This run uses the ASAP7 PDK with modified .lib files. The gates' delay, capacitance and power values were changed, so the results differ from those of the original ASAP7. The other PDK files (.lef, .gds, wire RC) are unchanged.

==> config.mk <==
export PLATFORM = asap7
export DESIGN_NAME = player_cmd_scheduler
export DESIGN_NICKNAME = d
export VERILOG_FILES = /design/src/rtl/player_cmd_scheduler.sv
export SDC_FILE = /design/constraint.sdc
export NUM_CORES = 1
export LEC_CHECK = 0
export ABC_AREA = 1
export BUFFER_PORTS_ARGS = -buffer_cell BUFx4_ASAP7_75t_R
export CORE_MARGIN = 1
export CORE_UTILIZATION = 25
export CORNER = TC
export DETAILED_ROUTE_END_ITERATION = 7
export HOLD_SLACK_MARGIN = 3.0
export SLEW_MARGIN = 10
export SYNTH_ARGS = -nofsm -noshare
export SYNTH_HDL_FRONTEND = slang
export SYNTH_SLANG_ARGS = --single-unit
export TC_NLDM_LIB_FILES = /design/modified/asap7sc7p5t_AO_RVT_TT_nldm_211120.lib /design/modified/asap7sc7p5t_INVBUF_RVT_TT_nldm_220122.lib /design/modified/asap7sc7p5t_OA_RVT_TT_nldm_211120.lib /design/modified/asap7sc7p5t_SIMPLE_RVT_TT_nldm_211120.lib /design/modified/asap7sc7p5t_SEQ_RVT_TT_nldm_220123.lib
==> constraint.sdc <==
# times in ps, capacitances in fF
create_clock -name clk -period 370 [get_ports clk]
set_input_delay 18.5 -clock clk [delete_from_list [all_inputs] [get_ports clk]]
set_output_delay 18.5 -clock clk [all_outputs]
set_load 5 [all_outputs]
==> src/rtl/player_cmd_scheduler.sv <==
// player_cmd_scheduler
// Latches front-panel button pulses as pending requests, serves them one at a
// time in fixed priority (play > next > prev > volup > voldn), owns the
// play/track/volume state and presents each change as a valid/ready command.
//
// state | meaning
// IDLE  | no command outstanding; picks the highest-priority pending request
// ISSUE | command held on cmd_code/cmd_arg until cmd_ready
module player_cmd_scheduler #(
  parameter int NUM_TRACKS = 10,
  parameter int TRACK_W    = 4,
  parameter int VOL_STEP   = 16,
  parameter int VOL_INIT   = 128
) (
  input  logic               clk,
  input  logic               reset,
  input  logic               btn_play,
  input  logic               btn_next,
  input  logic               btn_prev,
  input  logic               btn_volup,
  input  logic               btn_voldn,
  output logic               cmd_valid,
  input  logic               cmd_ready,
  output logic [1:0]         cmd_code,
  output logic [7:0]         cmd_arg,
  output logic               playing,
  output logic [TRACK_W-1:0] track,
  output logic [7:0]         volume
);

  typedef enum logic {IDLE, ISSUE} state_t;

  localparam logic [1:0] CODE_PLAY   = 2'd0;
  localparam logic [1:0] CODE_PAUSE  = 2'd1;
  localparam logic [1:0] CODE_TRACK  = 2'd2;
  localparam logic [1:0] CODE_VOLUME = 2'd3;

  localparam int REQ_PLAY  = 0;
  localparam int REQ_NEXT  = 1;
  localparam int REQ_PREV  = 2;
  localparam int REQ_VOLUP = 3;
  localparam int REQ_VOLDN = 4;

  localparam logic [TRACK_W-1:0] TRACK_LAST = TRACK_W'(NUM_TRACKS - 1);
  localparam logic [TRACK_W-1:0] TRACK_ONE  = TRACK_W'(1);
  localparam logic [7:0]         VOL_STEP_B = 8'(VOL_STEP);
  localparam logic [7:0]         VOL_UP_LIM = 8'(255 - VOL_STEP);
  localparam logic [7:0]         VOL_MAX    = 8'hFF;
  localparam logic [7:0]         VOL_RST    = 8'(VOL_INIT);

  state_t               state;
  logic [4:0]           pending;
  logic [4:0]           btn_vec;
  logic [4:0]           sel;
  logic [TRACK_W-1:0]   track_inc;
  logic [TRACK_W-1:0]   track_dec;
  logic [7:0]           vol_up;
  logic [7:0]           vol_dn;

  assign btn_vec = {btn_voldn, btn_volup, btn_prev, btn_next, btn_play};

  // One-hot pick of the highest-priority pending request, only while IDLE
  always_comb begin
    sel = '0;
    if (state == IDLE) begin
      if (pending[REQ_PLAY])       sel[REQ_PLAY]  = 1'b1;
      else if (pending[REQ_NEXT])  sel[REQ_NEXT]  = 1'b1;
      else if (pending[REQ_PREV])  sel[REQ_PREV]  = 1'b1;
      else if (pending[REQ_VOLUP]) sel[REQ_VOLUP] = 1'b1;
      else if (pending[REQ_VOLDN]) sel[REQ_VOLDN] = 1'b1;
    end
  end

  // Candidate new track/volume values with wrap and saturation applied
  always_comb begin
    track_inc = (track == TRACK_LAST) ? '0 : track + TRACK_ONE;
    track_dec = (track == '0) ? TRACK_LAST : track - TRACK_ONE;
    vol_up    = (volume > VOL_UP_LIM) ? VOL_MAX : volume + VOL_STEP_B;
    vol_dn    = (volume < VOL_STEP_B) ? 8'd0 : volume - VOL_STEP_B;
  end

  // Pending requests: a new pulse wins over the clear of the bit being served
  always_ff @(posedge clk) begin
    if (!reset) begin
      pending <= '0;
    end else begin
      pending <= (pending & ~sel) | btn_vec;
    end
  end

  // Scheduler FSM with registered command outputs and player state
  always_ff @(posedge clk) begin
    if (!reset) begin
      state     <= IDLE;
      cmd_valid <= 1'b0;
      cmd_code  <= CODE_PLAY;
      cmd_arg   <= 8'd0;
      playing   <= 1'b0;
      track     <= '0;
      volume    <= VOL_RST;
    end else begin
      case (state)
        IDLE: begin
          if (sel[REQ_PLAY]) begin
            playing   <= ~playing;
            cmd_code  <= playing ? CODE_PAUSE : CODE_PLAY;
            cmd_arg   <= 8'd0;
            cmd_valid <= 1'b1;
            state     <= ISSUE;
          end else if (sel[REQ_NEXT]) begin
            track     <= track_inc;
            cmd_code  <= CODE_TRACK;
            cmd_arg   <= 8'(track_inc);
            cmd_valid <= 1'b1;
            state     <= ISSUE;
          end else if (sel[REQ_PREV]) begin
            track     <= track_dec;
            cmd_code  <= CODE_TRACK;
            cmd_arg   <= 8'(track_dec);
            cmd_valid <= 1'b1;
            state     <= ISSUE;
          end else if (sel[REQ_VOLUP]) begin
            // Already at full scale: request is consumed silently
            if (volume != VOL_MAX) begin
              volume    <= vol_up;
              cmd_code  <= CODE_VOLUME;
              cmd_arg   <= vol_up;
              cmd_valid <= 1'b1;
              state     <= ISSUE;
            end
          end else if (sel[REQ_VOLDN]) begin
            if (volume != 8'd0) begin
              volume    <= vol_dn;
              cmd_code  <= CODE_VOLUME;
              cmd_arg   <= vol_dn;
              cmd_valid <= 1'b1;
              state     <= ISSUE;
            end
          end
        end
        ISSUE: begin
          if (cmd_ready) begin
            cmd_valid <= 1'b0;
            state     <= IDLE;
          end
        end
        default: begin
          cmd_valid <= 1'b0;
          state     <= IDLE;
        end
      endcase
    end
  end

endmodule
==> asap7_excerpts/config.mk <==
# Some lines of asap7/config.mk
# A value set with ?= is a default, which the design's own settings replace.
export DONT_USE_CELLS          = *x1p*_ASAP7* *xp*_ASAP7*
export DONT_USE_CELLS          += SDF* ICG*
export IO_PLACER_H             ?= M4
export IO_PLACER_V             ?= M5
export MIN_ROUTING_LAYER       ?= M2
export MIN_CLK_ROUTING_LAYER   ?= M4
export MAX_ROUTING_LAYER       ?= M7
==> asap7_excerpts/tech.lef <==
# Some lines of asap7/lef/asap7_tech_1x_201209.lef
LAYER M2
  TYPE ROUTING ;
  DIRECTION HORIZONTAL ;
  WIDTH 0.018 ;
  PITCH 0.045 0.036 ;
END M2
LAYER M3
  TYPE ROUTING ;
  DIRECTION VERTICAL ;
  PITCH 0.036 ;
  WIDTH 0.018 ;
END M3
LAYER M4
  TYPE ROUTING ;
  DIRECTION HORIZONTAL ;
  PITCH 0.048 ;
  WIDTH 0.024 ;
END M4
LAYER M5
  TYPE ROUTING ;
  DIRECTION VERTICAL ;
  PITCH 0.048 ;
  WIDTH 0.024 ;
END M5
LAYER M6
  TYPE ROUTING ;
  DIRECTION HORIZONTAL ;
  PITCH 0.064 ;
  WIDTH 0.032 ;
END M6
LAYER M7
  TYPE ROUTING ;
  DIRECTION VERTICAL ;
  PITCH 0.064 ;
  WIDTH 0.032 ;
  TYPE ROUTING ;
  DIRECTION VERTICAL ;
END M7
# Some lines of asap7/lef/asap7sc7p5t_28_R_1x_220121a.lef
SITE asap7sc7p5t
  CLASS CORE ;
  SIZE 0.054 BY 0.270 ;
END asap7sc7p5t
==> asap7_excerpts/setRC.tcl <==
# Some lines of asap7/setRC.tcl
# kohm/um and fF/um, for estimates until the routed wires are extracted.
set_layer_rc -layer M2 -resistance 4.62311E-02 -capacitance 1.84542E-01
set_layer_rc -layer M3 -resistance 3.63251E-02 -capacitance 1.53955E-01
set_layer_rc -layer M4 -resistance 2.03083E-02 -capacitance 1.89434E-01
set_layer_rc -layer M5 -resistance 1.93005E-02 -capacitance 1.71593E-01
set_layer_rc -layer M6 -resistance 1.18619E-02 -capacitance 1.76146E-01
set_layer_rc -layer M7 -resistance 1.25311E-02 -capacitance 1.47030E-01
set_wire_rc -signal -resistance 3.23151E-02 -capacitance 1.73323E-01
set_wire_rc -clock -resistance 5.13971E-02 -capacitance 1.44549E-01
==> asap7_excerpts/modified/cells.lib <==
/* modified .lib: these are not the original PDK's values */
/* Excerpt of the modified library that the flow read. Cells: for some kinds of gate, the type with
   the most total area after synthesis of the first run. Some cells of the worst setup path after
   synthesis of the first run are included. Delay tables are given for some arcs of that path, cut
   to the rows and columns near its slews and loads. The other tables are samples, cut to their
   first index points. All files have the units and conditions of the first. Other cells, attributes
   and tables are omitted. */
/* /design/modified/asap7sc7p5t_AO_RVT_TT_nldm_211120.lib (modified) */
library (asap7sc7p5t_AO_RVT_TT_nldm_211120) {
  delay_model : table_lookup;
  capacitive_load_unit (1,ff);
  leakage_power_unit : "1pW";
  time_unit : "1ps";
  voltage_unit : "1V";
  nom_voltage : 0.7;
  lu_table_template (delay_template_7x7_x1) {
    variable_1 : input_net_transition;
    variable_2 : total_output_net_capacitance;
  }
  cell (AOI21x1_ASAP7_75t_R) {
    area : 0.11664;
    leakage_power () {
      value : 91.4105;
    }
    pin (Y) {
      direction : output;
      function : "(!A1 * !B) + (!A2 * !B)";
      max_capacitance : 23.04;
      timing () {
        related_pin : "A1";
        timing_sense : negative_unate;
        timing_type : combinational;
        cell_rise (delay_template_7x7_x1) {
          index_1 ("5, 10");
          index_2 ("0.36, 0.72");
          values ( \
            "13.0761, 15.5215", \
            "15.0721, 17.4943" \
          );
        }
      }
    }
    pin (A1) {
      direction : input;
      capacitance : 0.789889;
    }
    pin (A2) {
      direction : input;
      capacitance : 0.683935;
    }
    pin (B) {
      direction : input;
      capacitance : 0.805403;
    }
  }
}
/* /design/modified/asap7sc7p5t_INVBUF_RVT_TT_nldm_220122.lib (modified) */
library (asap7sc7p5t_INVBUF_RVT_TT_nldm_211120) {
  lu_table_template (delay_template_7x7_x1) {
    variable_1 : input_net_transition;
    variable_2 : total_output_net_capacitance;
  }
  cell (BUFx6f_ASAP7_75t_R) {
    area : 0.1458;
    leakage_power () {
      value : 249.656;
    }
    pin (Y) {
      direction : output;
      function : "A";
      max_capacitance : 184.32;
      timing () {
        related_pin : "A";
        timing_sense : positive_unate;
        timing_type : combinational;
        cell_rise (delay_template_7x7_x1) {
          index_1 ("5, 10");
          index_2 ("2.88, 5.76");
          values ( \
            "22.6209, 26.35", \
            "25.2866, 29.0081" \
          );
        }
      }
    }
    pin (A) {
      direction : input;
      capacitance : 0.878095;
    }
  }
  cell (INVx1_ASAP7_75t_R) {
    area : 0.04374;
    leakage_power () {
      value : 28.6489;
    }
    pin (Y) {
      direction : output;
      function : "!A";
      max_capacitance : 46.08;
      timing () {
        related_pin : "A";
        timing_sense : negative_unate;
        timing_type : combinational;
        cell_fall (delay_template_7x7_x1) {
          index_1 ("20, 40, 80");
          index_2 ("5.76, 11.52");
          values ( \
            "47.0849, 78.8783", \
            "59.5833, 91.2135", \
            "80.1422, 115.662" \
          );
        }
      }
    }
    pin (A) {
      direction : input;
      capacitance : 0.42775;
    }
  }
}
/* /design/modified/asap7sc7p5t_OA_RVT_TT_nldm_211120.lib (modified) */
library (asap7sc7p5t_OA_RVT_TT_nldm_211120) {
  lu_table_template (delay_template_7x7_x1) {
    variable_1 : input_net_transition;
    variable_2 : total_output_net_capacitance;
  }
  cell (OAI21x1_ASAP7_75t_R) {
    area : 0.11664;
    leakage_power () {
      value : 82.6501;
    }
    pin (Y) {
      direction : output;
      function : "(!A1 * !A2) + (!B)";
      max_capacitance : 46.08;
      timing () {
        related_pin : "A1";
        timing_sense : negative_unate;
        timing_type : combinational;
        cell_rise (delay_template_7x7_x1) {
          index_1 ("20, 40");
          index_2 ("5.76, 11.52");
          values ( \
            "37.3124, 61.1116", \
            "44.6217, 68.2064" \
          );
        }
      }
    }
    pin (A1) {
      direction : input;
      capacitance : 1.16802;
    }
    pin (A2) {
      direction : input;
      capacitance : 1.00012;
    }
    pin (B) {
      direction : input;
      capacitance : 1.31322;
    }
  }
}
/* /design/modified/asap7sc7p5t_SIMPLE_RVT_TT_nldm_211120.lib (modified) */
library (asap7sc7p5t_SIMPLE_RVT_TT_nldm_211120) {
  lu_table_template (delay_template_7x7_x1) {
    variable_1 : input_net_transition;
    variable_2 : total_output_net_capacitance;
  }
  power_lut_template (power_template_7x7_x1) {
    variable_1 : input_transition_time;
    variable_2 : total_output_net_capacitance;
  }
  cell (AND2x2_ASAP7_75t_R) {
    area : 0.08748;
    leakage_power () {
      value : 131.812;
    }
    pin (Y) {
      direction : output;
      function : "(A * B)";
      max_capacitance : 92.16;
      timing () {
        related_pin : "A";
        timing_sense : positive_unate;
        timing_type : combinational;
        cell_rise (delay_template_7x7_x1) {
          index_1 ("5, 10");
          index_2 ("1.44, 2.88");
          values ( \
            "28.4513, 33.6977", \
            "30.2248, 35.4554" \
          );
        }
      }
    }
    pin (A) {
      direction : input;
      capacitance : 0.391494;
    }
    pin (B) {
      direction : input;
      capacitance : 0.426321;
    }
  }
  cell (NAND2x1_ASAP7_75t_R) {
    area : 0.08748;
    leakage_power () {
      value : 55.6537;
    }
    pin (Y) {
      direction : output;
      function : "(!A) + (!B)";
      max_capacitance : 46.08;
      internal_power () {
        related_pin : "B";
        rise_power (power_template_7x7_x1) {
          index_1 ("5, 10, 20");
          index_2 ("0.72, 1.44, 2.88");
          values ( \
            "0.151238, 0.157254, 0.162127", \
            "0.145288, 0.150002, 0.155454", \
            "0.139402, 0.142989, 0.148422" \
          );
        }
      }
    }
    pin (A) {
      direction : input;
      capacitance : 0.772343;
    }
    pin (B) {
      direction : input;
      capacitance : 0.772458;
    }
  }
  cell (NAND3x1_ASAP7_75t_R) {
    area : 0.16038;
    pin (Y) {
      direction : output;
      function : "(!A) + (!B) + (!C)";
      max_capacitance : 46.08;
      timing () {
        related_pin : "C";
        timing_sense : negative_unate;
        timing_type : combinational;
        cell_rise (delay_template_7x7_x1) {
          index_1 ("80, 160");
          index_2 ("1.44, 2.88");
          values ( \
            "54.4069, 64.9421", \
            "75.4572, 90.4162" \
          );
        }
      }
    }
    pin (A) {
      direction : input;
      capacitance : 1.00899;
    }
    pin (B) {
      direction : input;
      capacitance : 0.983057;
    }
    pin (C) {
      direction : input;
      capacitance : 0.94224;
    }
  }
  cell (NOR2x1_ASAP7_75t_R) {
    area : 0.08748;
    leakage_power () {
      value : 42.6727;
    }
    pin (Y) {
      direction : output;
      function : "(!A * !B)";
      max_capacitance : 46.08;
      internal_power () {
        related_pin : "B";
        rise_power (power_template_7x7_x1) {
          index_1 ("5, 10, 20");
          index_2 ("0.72, 1.44, 2.88");
          values ( \
            "0.166499, 0.169762, 0.172107", \
            "0.16122, 0.166241, 0.167634", \
            "0.157596, 0.160271, 0.163244" \
          );
        }
      }
    }
    pin (A) {
      direction : input;
      capacitance : 0.851156;
    }
    pin (B) {
      direction : input;
      capacitance : 0.864603;
    }
  }
  cell (NOR3x2_ASAP7_75t_R) {
    area : 0.2916;
    pin (Y) {
      direction : output;
      function : "(!A * !B * !C)";
      max_capacitance : 92.16;
      timing () {
        related_pin : "C";
        timing_sense : negative_unate;
        timing_type : combinational;
        cell_fall (delay_template_7x7_x1) {
          index_1 ("40, 80");
          index_2 ("1.44, 2.88, 5.76");
          values ( \
            "28.9135, 32.9597, 40.111", \
            "39.2874, 44.7619, 54.1556" \
          );
        }
      }
    }
    pin (A) {
      direction : input;
      capacitance : 2.26342;
    }
    pin (B) {
      direction : input;
      capacitance : 2.21352;
    }
    pin (C) {
      direction : input;
      capacitance : 2.04194;
    }
  }
  cell (OR3x1_ASAP7_75t_R) {
    area : 0.08748;
    leakage_power () {
      value : 96.8108;
    }
    pin (Y) {
      direction : output;
      function : "(A) + (B) + (C)";
      max_capacitance : 46.08;
      timing () {
        related_pin : "A";
        timing_sense : positive_unate;
        timing_type : combinational;
        cell_rise (delay_template_7x7_x1) {
          index_1 ("5, 10, 20");
          index_2 ("0.72, 1.44");
          values ( \
            "15.8326, 19.4743", \
            "17.8267, 21.4615", \
            "21.2479, 24.8916" \
          );
        }
      }
    }
    pin (A) {
      direction : input;
      capacitance : 0.508698;
    }
    pin (B) {
      direction : input;
      capacitance : 0.475633;
    }
    pin (C) {
      direction : input;
      capacitance : 0.475879;
    }
  }
  cell (XOR2x2_ASAP7_75t_R) {
    area : 0.16038;
    leakage_power () {
      value : 160.328;
    }
    pin (Y) {
      direction : output;
      function : "(A * !B) + (!A * B)";
      max_capacitance : 92.16;
      timing () {
        related_pin : "A";
        timing_sense : positive_unate;
        timing_type : combinational;
        when : "!B";
        cell_rise (delay_template_7x7_x1) {
          index_1 ("5, 10, 20");
          index_2 ("1.44, 2.88, 5.76");
          values ( \
            "36.2838, 42.4374, 52.9836", \
            "38.1839, 44.3332, 54.8793", \
            "41.7071, 47.8277, 58.337" \
          );
        }
      }
    }
    pin (A) {
      direction : input;
      capacitance : 0.681419;
    }
    pin (B) {
      direction : input;
      capacitance : 0.719303;
    }
  }
}
/* /design/modified/asap7sc7p5t_SEQ_RVT_TT_nldm_220123.lib (modified) */
library (asap7sc7p5t_SEQ_RVT_TT_nldm_220123) {
  lu_table_template (delay_template_7x7) {
    variable_1 : input_net_transition;
    variable_2 : total_output_net_capacitance;
  }
  power_lut_template (passive_power_template_7x1) {
    variable_1 : input_transition_time;
  }
  cell (DFFHQNx1_ASAP7_75t_R) {
    area : 0.2916;
    leakage_power () {
      value : 114.868;
    }
    pin (QN) {
      direction : output;
      function : "IQN";
      max_capacitance : 46.08;
      timing () {
        related_pin : "CLK";
        timing_sense : non_unate;
        timing_type : rising_edge;
        cell_rise (delay_template_7x7) {
          index_1 ("5, 10, 20");
          index_2 ("1.44, 2.88, 5.76");
          values ( \
            "54.3464, 62.6796, 76.6526", \
            "56.1642, 64.4992, 78.4703", \
            "59.5869, 67.9209, 81.8932" \
          );
        }
      }
    }
    pin (CLK) {
      direction : input;
      capacitance : 0.474736;
      internal_power () {
        when : "(!D * !QN)";
        fall_power (passive_power_template_7x1) {
          index_1 ("5, 10");
          values ( \
            "0.4935, 0.490548" \
          );
        }
      }
    }
    pin (D) {
      direction : input;
      capacitance : 0.558822;
    }
    ff (IQN,IQNN) {
      clocked_on : "CLK";
      next_state : "!D";
    }
  }
}
# results with the modified .lib
Cells and area after synthesis of the first run, for the excerpt's cell types
Instances and area
  DFFHQNx1: count 30, area 8.748 um^2
  NAND2x1: count 37, area 3.237 um^2
  NOR2x1: count 36, area 3.149 um^2
  OAI21x1: count 23, area 2.683 um^2
  AOI21x1: count 18, area 2.100 um^2
  INVx1: count 39, area 1.706 um^2
  NAND3x1: count 7, area 1.123 um^2
  AND2x2: count 5, area 0.437 um^2
  BUFx6f: count 3, area 0.437 um^2
  XOR2x2: count 2, area 0.321 um^2
  NOR3x2: count 1, area 0.292 um^2
  OR3x1: count 2, area 0.175 um^2
  types not in the excerpt (13): count 51, area 5.030 um^2
  total: count 254, area 29.437 um^2

Cell delays on the worst setup path before layout of the first run
Ideal clock, no wire load.
Launch
  path kind: reg-to-reg
  clock arrival at the launching flip-flop: 0.0 ps
Arcs
  DFFHQNx1: arc CLK to QN, edges rise to rise, input slew 0.0 ps, fanout 3, load 2.51 fF, arc delay 58.7 ps, arrival at the output 58.7 ps
  INVx1: arc A to Y, edges rise to fall, input slew 35.7 ps, fanout 4, load 7.07 fF, arc delay 64.1 ps, arrival at the output 122.8 ps
  NAND3x1: arc C to Y, edges fall to rise, input slew 88.5 ps, fanout 1, load 1.95 fF, arc delay 60.5 ps, arrival at the output 183.3 ps
  NOR3x2: arc C to Y, edges rise to fall, input slew 61.4 ps, fanout 3, load 2.87 fF, arc delay 39.2 ps, arrival at the output 222.6 ps
  OAI21x1: arc A1 to Y, edges fall to rise, input slew 39.0 ps, fanout 9, load 8.52 fF, arc delay 55.5 ps, arrival at the output 278.1 ps
  NAND2x2: arc B to Y, edges rise to fall, input slew 88.4 ps, fanout 3, load 2.51 fF, arc delay 27.1 ps, arrival at the output 305.2 ps
  NOR2x1: arc B to Y, edges fall to rise, input slew 34.3 ps, fanout 1, load 1.00 fF, arc delay 20.7 ps, arrival at the output 325.9 ps
  OAI21x1: arc A2 to Y, edges rise to fall, input slew 25.1 ps, fanout 1, load 1.22 fF, arc delay 14.6 ps, arrival at the output 340.5 ps
  INVx3: arc A to Y, edges fall to rise, input slew 18.1 ps, fanout 1, load 0.56 fF, arc delay 13.0 ps, arrival at the output 353.4 ps
End of the path
  arrival: 353.4 ps
  data required time: 348.5 ps
  setup slack: -5.0 ps

# results with the modified .lib
==> results of run 1 <==
[kinds of logic after synthesis]
group / Yosys count / synth area share
simple gates: 98 / 0.331
compound gates: 66 / 0.246
buf+inv: 58 / 0.114
flops: 30 / 0.297
xor+xnor: 2 / 0.0109
[per-stage QoR]
step	power (W)	TNS, ps	hold WS, ps
finish	0.000269	0	4.17
global route	0.000282	-12.3	3.11
floorplan	0.000192	0	28.4
global placement	0.000213	0	69.4
detailed placement	0.000213	-5.09	69.1
CTS	0.000270	0	3.44
[registers in the layout, summed over array words and instances (netlist names)]
| signal | count |
|---|---|
| cmd_valid | 1 |
| playing | 1 |
| cmd_code | 2 |
| track | 4 |
| state | 1 |
| volume | 8 |
| cmd_arg | 8 |
| pending | 5 |
[cell usage in the layout (no fill, tap or decap), types with 6 or more instances in the layout]
master,instances
BUFx6f,14
BUFx4,36
AO21x1,10
NAND3x1,7
OAI21x1,23
OA21x2,13
DFFHQNx1,30
NOR2x1,35
BUFx2,6
INVx2,7
AOI21x1,18
INVx1,38
NAND2x1,37
[critical path: stages, from the launching register on]
cell,delay (ps)
DFFHQNx1,77
NAND3x1,51
NOR2x1,30
AOI21x1,50
NOR2x2,42
BUFx6f,47
OAI21x1,14
OA21x2,27
NOR2x1,12
[layer usage]
layer,up-vias,wire [um]
M1,879,-
M2,1062,227
M3,84,274
M4,23,40
M5,0,18
M6,0,0
M7,-,0
[cell type report]
cell class	count	area, um^2	area share
clock buffer	7	0.831	0.0222
clock inverter	1	0.0875	0.00234
timing repair inverter	1	0.0583	0.00156
tap	78	2.27	0.0609
sequential	30	8.75	0.234
inverter	48	2.35	0.0628
multi-input combinational	166	17.4	0.465
timing repair buffer	51	5.64	0.151
[how the worst max path moves through the flow]
stage	from	to	slack, ps
finish	pending[0]	cmd_arg[5]	10
detailed placement	pending[0]	volume[1]	-5
CTS	pending[0]	volume[1]	4
floorplan	volume[2]	cmd_arg[2]	4
global placement	pending[0]	volume[1]	3
global route	pending[0]	cmd_arg[5]	-7
[what timing repair did]
action,4_1_cts,5_1_grt
setup buffers,0,3
setup endpoints to repair,2,11
cloned,0,1
gates resized for setup,1,4
hold buffers,6,0
hold endpoints to repair,5,0
pin swaps,0,5
[power by group]
group	internal (W)	total, W	switching (W)
logic	0.0000370	0.000108	0.0000713
registers	0.0000944	0.000103	0.00000875
clock network	0.0000246	0.0000580	0.0000334
==> results.md, run 1 <==
- Mapped Avg Cell Area: approximately 0.12 um^2
- Cell variety after synth: 25
- Root Buffer: BUFx4
- Outcome: finished, final reports clean
- Core area: roughly 110 um^2
- Top area cells in the synthesized netlist: DFFHQNx1 (30%), NAND2x1 (11%), NOR2x1 (11%)
- Final Util: 0.329
- Vias: about 2000
- Total global-route track usage: 0.0438
- Startpoint Class: flop
- Critical register-to-register path startpoint: pending[0]
- Crit path time final: about 360 ps
- Clk buf depth: 2
- M2 Usage GRT: 0.0957
- Unrepaired setup endpoints after global routing: true
- Port Buffers: 31
- Starting density of the core: 0.259
- Layout cell share with drive strength beyond 1: 0.336
- Area after DPL: about 35 um^2
- Grt peak-use layer: M2
- Post-synthesis cell count: about 250
- DP HPWL: approximately 460 um
- Main synth FF type: DFFHQNx1
- Die area: 165 um^2
- Seq cells post-synth: 30
- Count leader, synth: INVx1
- # clock sinks: 30
- Htree depth: 2
- Syn Nets: around 260
- Final cell count without fillers: between 300 and 400
- Fin crit share: 0.974
- M4 usage: 0.0176
- Area leader, netlist: DFFHQNx1
- First-pass GRT wire length: approximately 940 um
- Antenna-violating nets left: 0
- Post-synthesis sequential area ratio: 0.297
- Pre-CTS WS: -5.09 ps
- GP Congestion: between 0.5 and 0.6
- N_diodes: 0
- CTS buffer count: 5
- Worst-path clk slew: 31 ps
- Drt pass-1 iters: 2
- Max frequency: about 2800 MHz
- Max Slew Vio Count: 0
- Finished Cell Area: 37.4 um^2
- Nets: slightly above 300
- Share of the synthesized area in the top cell type: 0.297
- P&R area growth vs syn: 26.9%
- Async S/R FF share, synth: 0
- Drt initial violations: 24
- Row count: 39
- Clock Latency Late Sink: around 84 ps
- Static leakage: 20.6 nW
- Worst setup path class: reg2reg
- Clock skew: a little over 4 ps
- Pwr per Cell Area: approximately 7200 mW/mm^2
- WP data required: around 450 ps
- # DRC: 0
- Final hold vios: 0
- Critical path arrival: around 440 ps
- Number of global-route vias before repair: around 2000
- R2R Path End: cmd_arg[5]
- Reg2Reg Depth: 8
- Synth warnings: 1
- Final wirelength: about 560 um
- Hold endpoint: pending[1]
- Worst hold path startpoint: btn_next
- Final setup vio count: 0
- Worst reg-to-reg setup slack: about 9.6 ps
- Filler Cell Count: 549
- Global Route M3 Usage: 0.0875
- Largest net degree at the start of global routing: 20
- Commonest cells in the netlist: INVx1 (39), NAND2x1 (37), NOR2x1 (36), DFFHQNx1 (30), OAI21x1 (23)
- # Max-Cap Violations: 0
- Ports: 32
- Worst setup margin: between 9 and 10 ps
- DP Cell Count: between 300 and 400
- Relative slew slack: 0.509
- HP Class: in2reg
- DR WL/cell: between 1 and 1.5 um
- Via/cell ratio: 5.36
- Setup crit end kind: flop
- TritonCTS clock tree: built
- Critical path fanouts, max: 6
- Die height: roughly 13 um
- Die width: approximately 13 um
- Worst slew pin tran: about 160 ps
- Hold depth: 4
- GRT overflow: 0
- Synth Cell Area: just under 30 um^2
- IR drop worst, VDD: around 2600 uV
Power figures use the tool's default switching activity.
==> inputs of run 2 (changes only) <==
- PLACE_DENSITY_LB_ADDON: unset -> 0.25
# results with the modified .lib
==> results.md, run 2 (synthesis results as in run 1) <==
- Crit path time final: roughly 350 ps
- WP data required: about 440 ps
- Register area: ~9 um^2
- Layout cell share with drive strength beyond 1: 0.327
- # Max-Cap Violations: 0
- # clock sinks: 30
- IR drop worst, VDD: 1420 uV
- Antenna-violating nets left: 0
- Ports: 32
- Drt pass-1 iters: 3
- Worst setup margin: ~16 ps
- CTS buffer count: 5
- Via/cell ratio: ~5.3
- Pwr per Cell Area: between 7000 and 8000 mW/mm^2
- Most frequent cells in the layout: INVx1 (38), NAND2x1 (37), NOR2x1 (36), BUFx4 (36), DFFHQNx1 (29)
- Relative slew slack: 0.518
- Static leakage: 19.7 nW
- Row count: 39
- Starting density of the core: 0.259
- Drt initial violations: 18
- N_diodes: 0
- Die area: 165 um^2
- Startpoint Class: flop
- Largest net degree at the start of global routing: 20
- DR WL/cell: 1.51 um
- Root Buffer: BUFx4
- Clock skew: approximately 4.3 ps
- Filler Cell Count: 598
- Pre-CTS WS: 6.67 ps
- P&R area growth vs syn: 24.7%
- Clock Latency Late Sink: between 80 and 90 ps
- Port Buffers: 31
- Final setup vio count: 0
- First-pass GRT wire length: approximately 940 um
- Nets: between 300 and 400
- Critical path fanouts, max: 9
- Area after DPL: 35.3 um^2
- Final wirelength: 569 um
- Top Registers: cmd_arg (8), volume (8), pending (5)
- Setup crit end kind: flop
- DP HPWL: 458 um
- Multi-input gate area: roughly 17 um^2
- Vias: between 2000 and 2500
- Worst setup path class: reg2reg
- Finished Cell Area: roughly 37 um^2
- Outcome: finished, final reports clean
- GP Congestion: between 0.5 and 0.6
- GRT overflow: 0
- Number of global-route vias before repair: about 2000
- Total global-route track usage: 0.0446
- HP Class: in2reg
- Final setup TNS: 0 ps
- Final hold vios: 0
- Max frequency: 2820 MHz
- Die width: 12.9 um
- Core area: between 100 and 150 um^2
- # DRC: 0
- Die height: about 13 um
- Unrepaired setup endpoints after global routing: false
- TritonCTS clock tree: built
- Htree depth: 2
- Post CTS Setup Buffer Count: 0
- Clk buf depth: 2
- Critical path arrival: between 400 and 500 ps
- Most common cell after layout, fill and taps aside: INVx1
- Max Slew Vio Count: 0
- Worst slew pin tran: ~150 ps
- Worst-path clk slew: approximately 32 ps
- Fin crit share: 0.957
[run 2: timing repair]
action / in CTS / in global routing
gates resized for setup: 0 / 2
hold buffers: 6 / 1
endpoints found under the hold margin: 5 / 1
endpoints found under the setup margin: 0 / 2
[run 2: power breakdown]
part / internal, W / total [W] / switching [W]
clock network: 0.0000246 / 0.0000591 / 0.0000345
registers: 0.0000945 / 0.000103 / 0.00000866
logic: 0.0000353 / 0.000105 / 0.0000701
[run 2: critical path, cell delays in order (launching register included)]
cell and delay, ps:
DFFHQNx1 74, NAND2x1 38, INVx1 31, NAND2x2 32
NOR3x2 27, NOR2x1 33, BUFx6f 45, OAI21x1 20
OA21x2 24, NOR2x1 12
[run 2: area by class of cell]
| type | instances | area share |
|---|---|---|
| Clock inverter | 1 | 0.00238 |
| Sequential cell | 30 | 0.239 |
| Tap cell | 78 | 0.0620 |
| Multi-Input combinational cell | 166 | 0.472 |
| Timing Repair Buffer | 48 | 0.140 |
| Inverter | 48 | 0.0627 |
| Clock buffer | 7 | 0.0226 |
[run 2: path summary, 6_finish.rpt]
check / to / startpoint / slack [ps] / depth (start not counted)
worst max-delay path: cmd_arg[5] / pending[1] / 16 / 9
worst min-delay path: pending[1] / btn_next / 5 / 4
worst max register to register: cmd_arg[5] / pending[1] / 16 / 9
worst min register to register: cmd_arg[5] / cmd_arg[5] / 75 / 2
[run 2: stage by stage]
step	hold WS [ps]	std cells	total power [W]	util
detailed placement	68.9	363	0.000213	0.310
global placement	68.4	363	0.000213	0.310
finish	4.82	378	0.000268	0.323
CTS	4.52	377	0.000271	0.322
global route	4.81	378	0.000281	0.323
floorplan	28.4	254	0.000192	-
[run 2: layer usage]
metal / routed length [um] / GRT usage / vias up / share of wire
M5: 14 / 0.0107 / 0 / 0.025
M1: - / - / 871 / -
M2: 255 / 0.103 / 1050 / 0.45
M3: 269 / 0.0883 / 70 / 0.47
M4: 30 / 0.0147 / 24 / 0.053
M7: 0 / 0 / - / 0
M6: 0 / 0 / 0 / 0
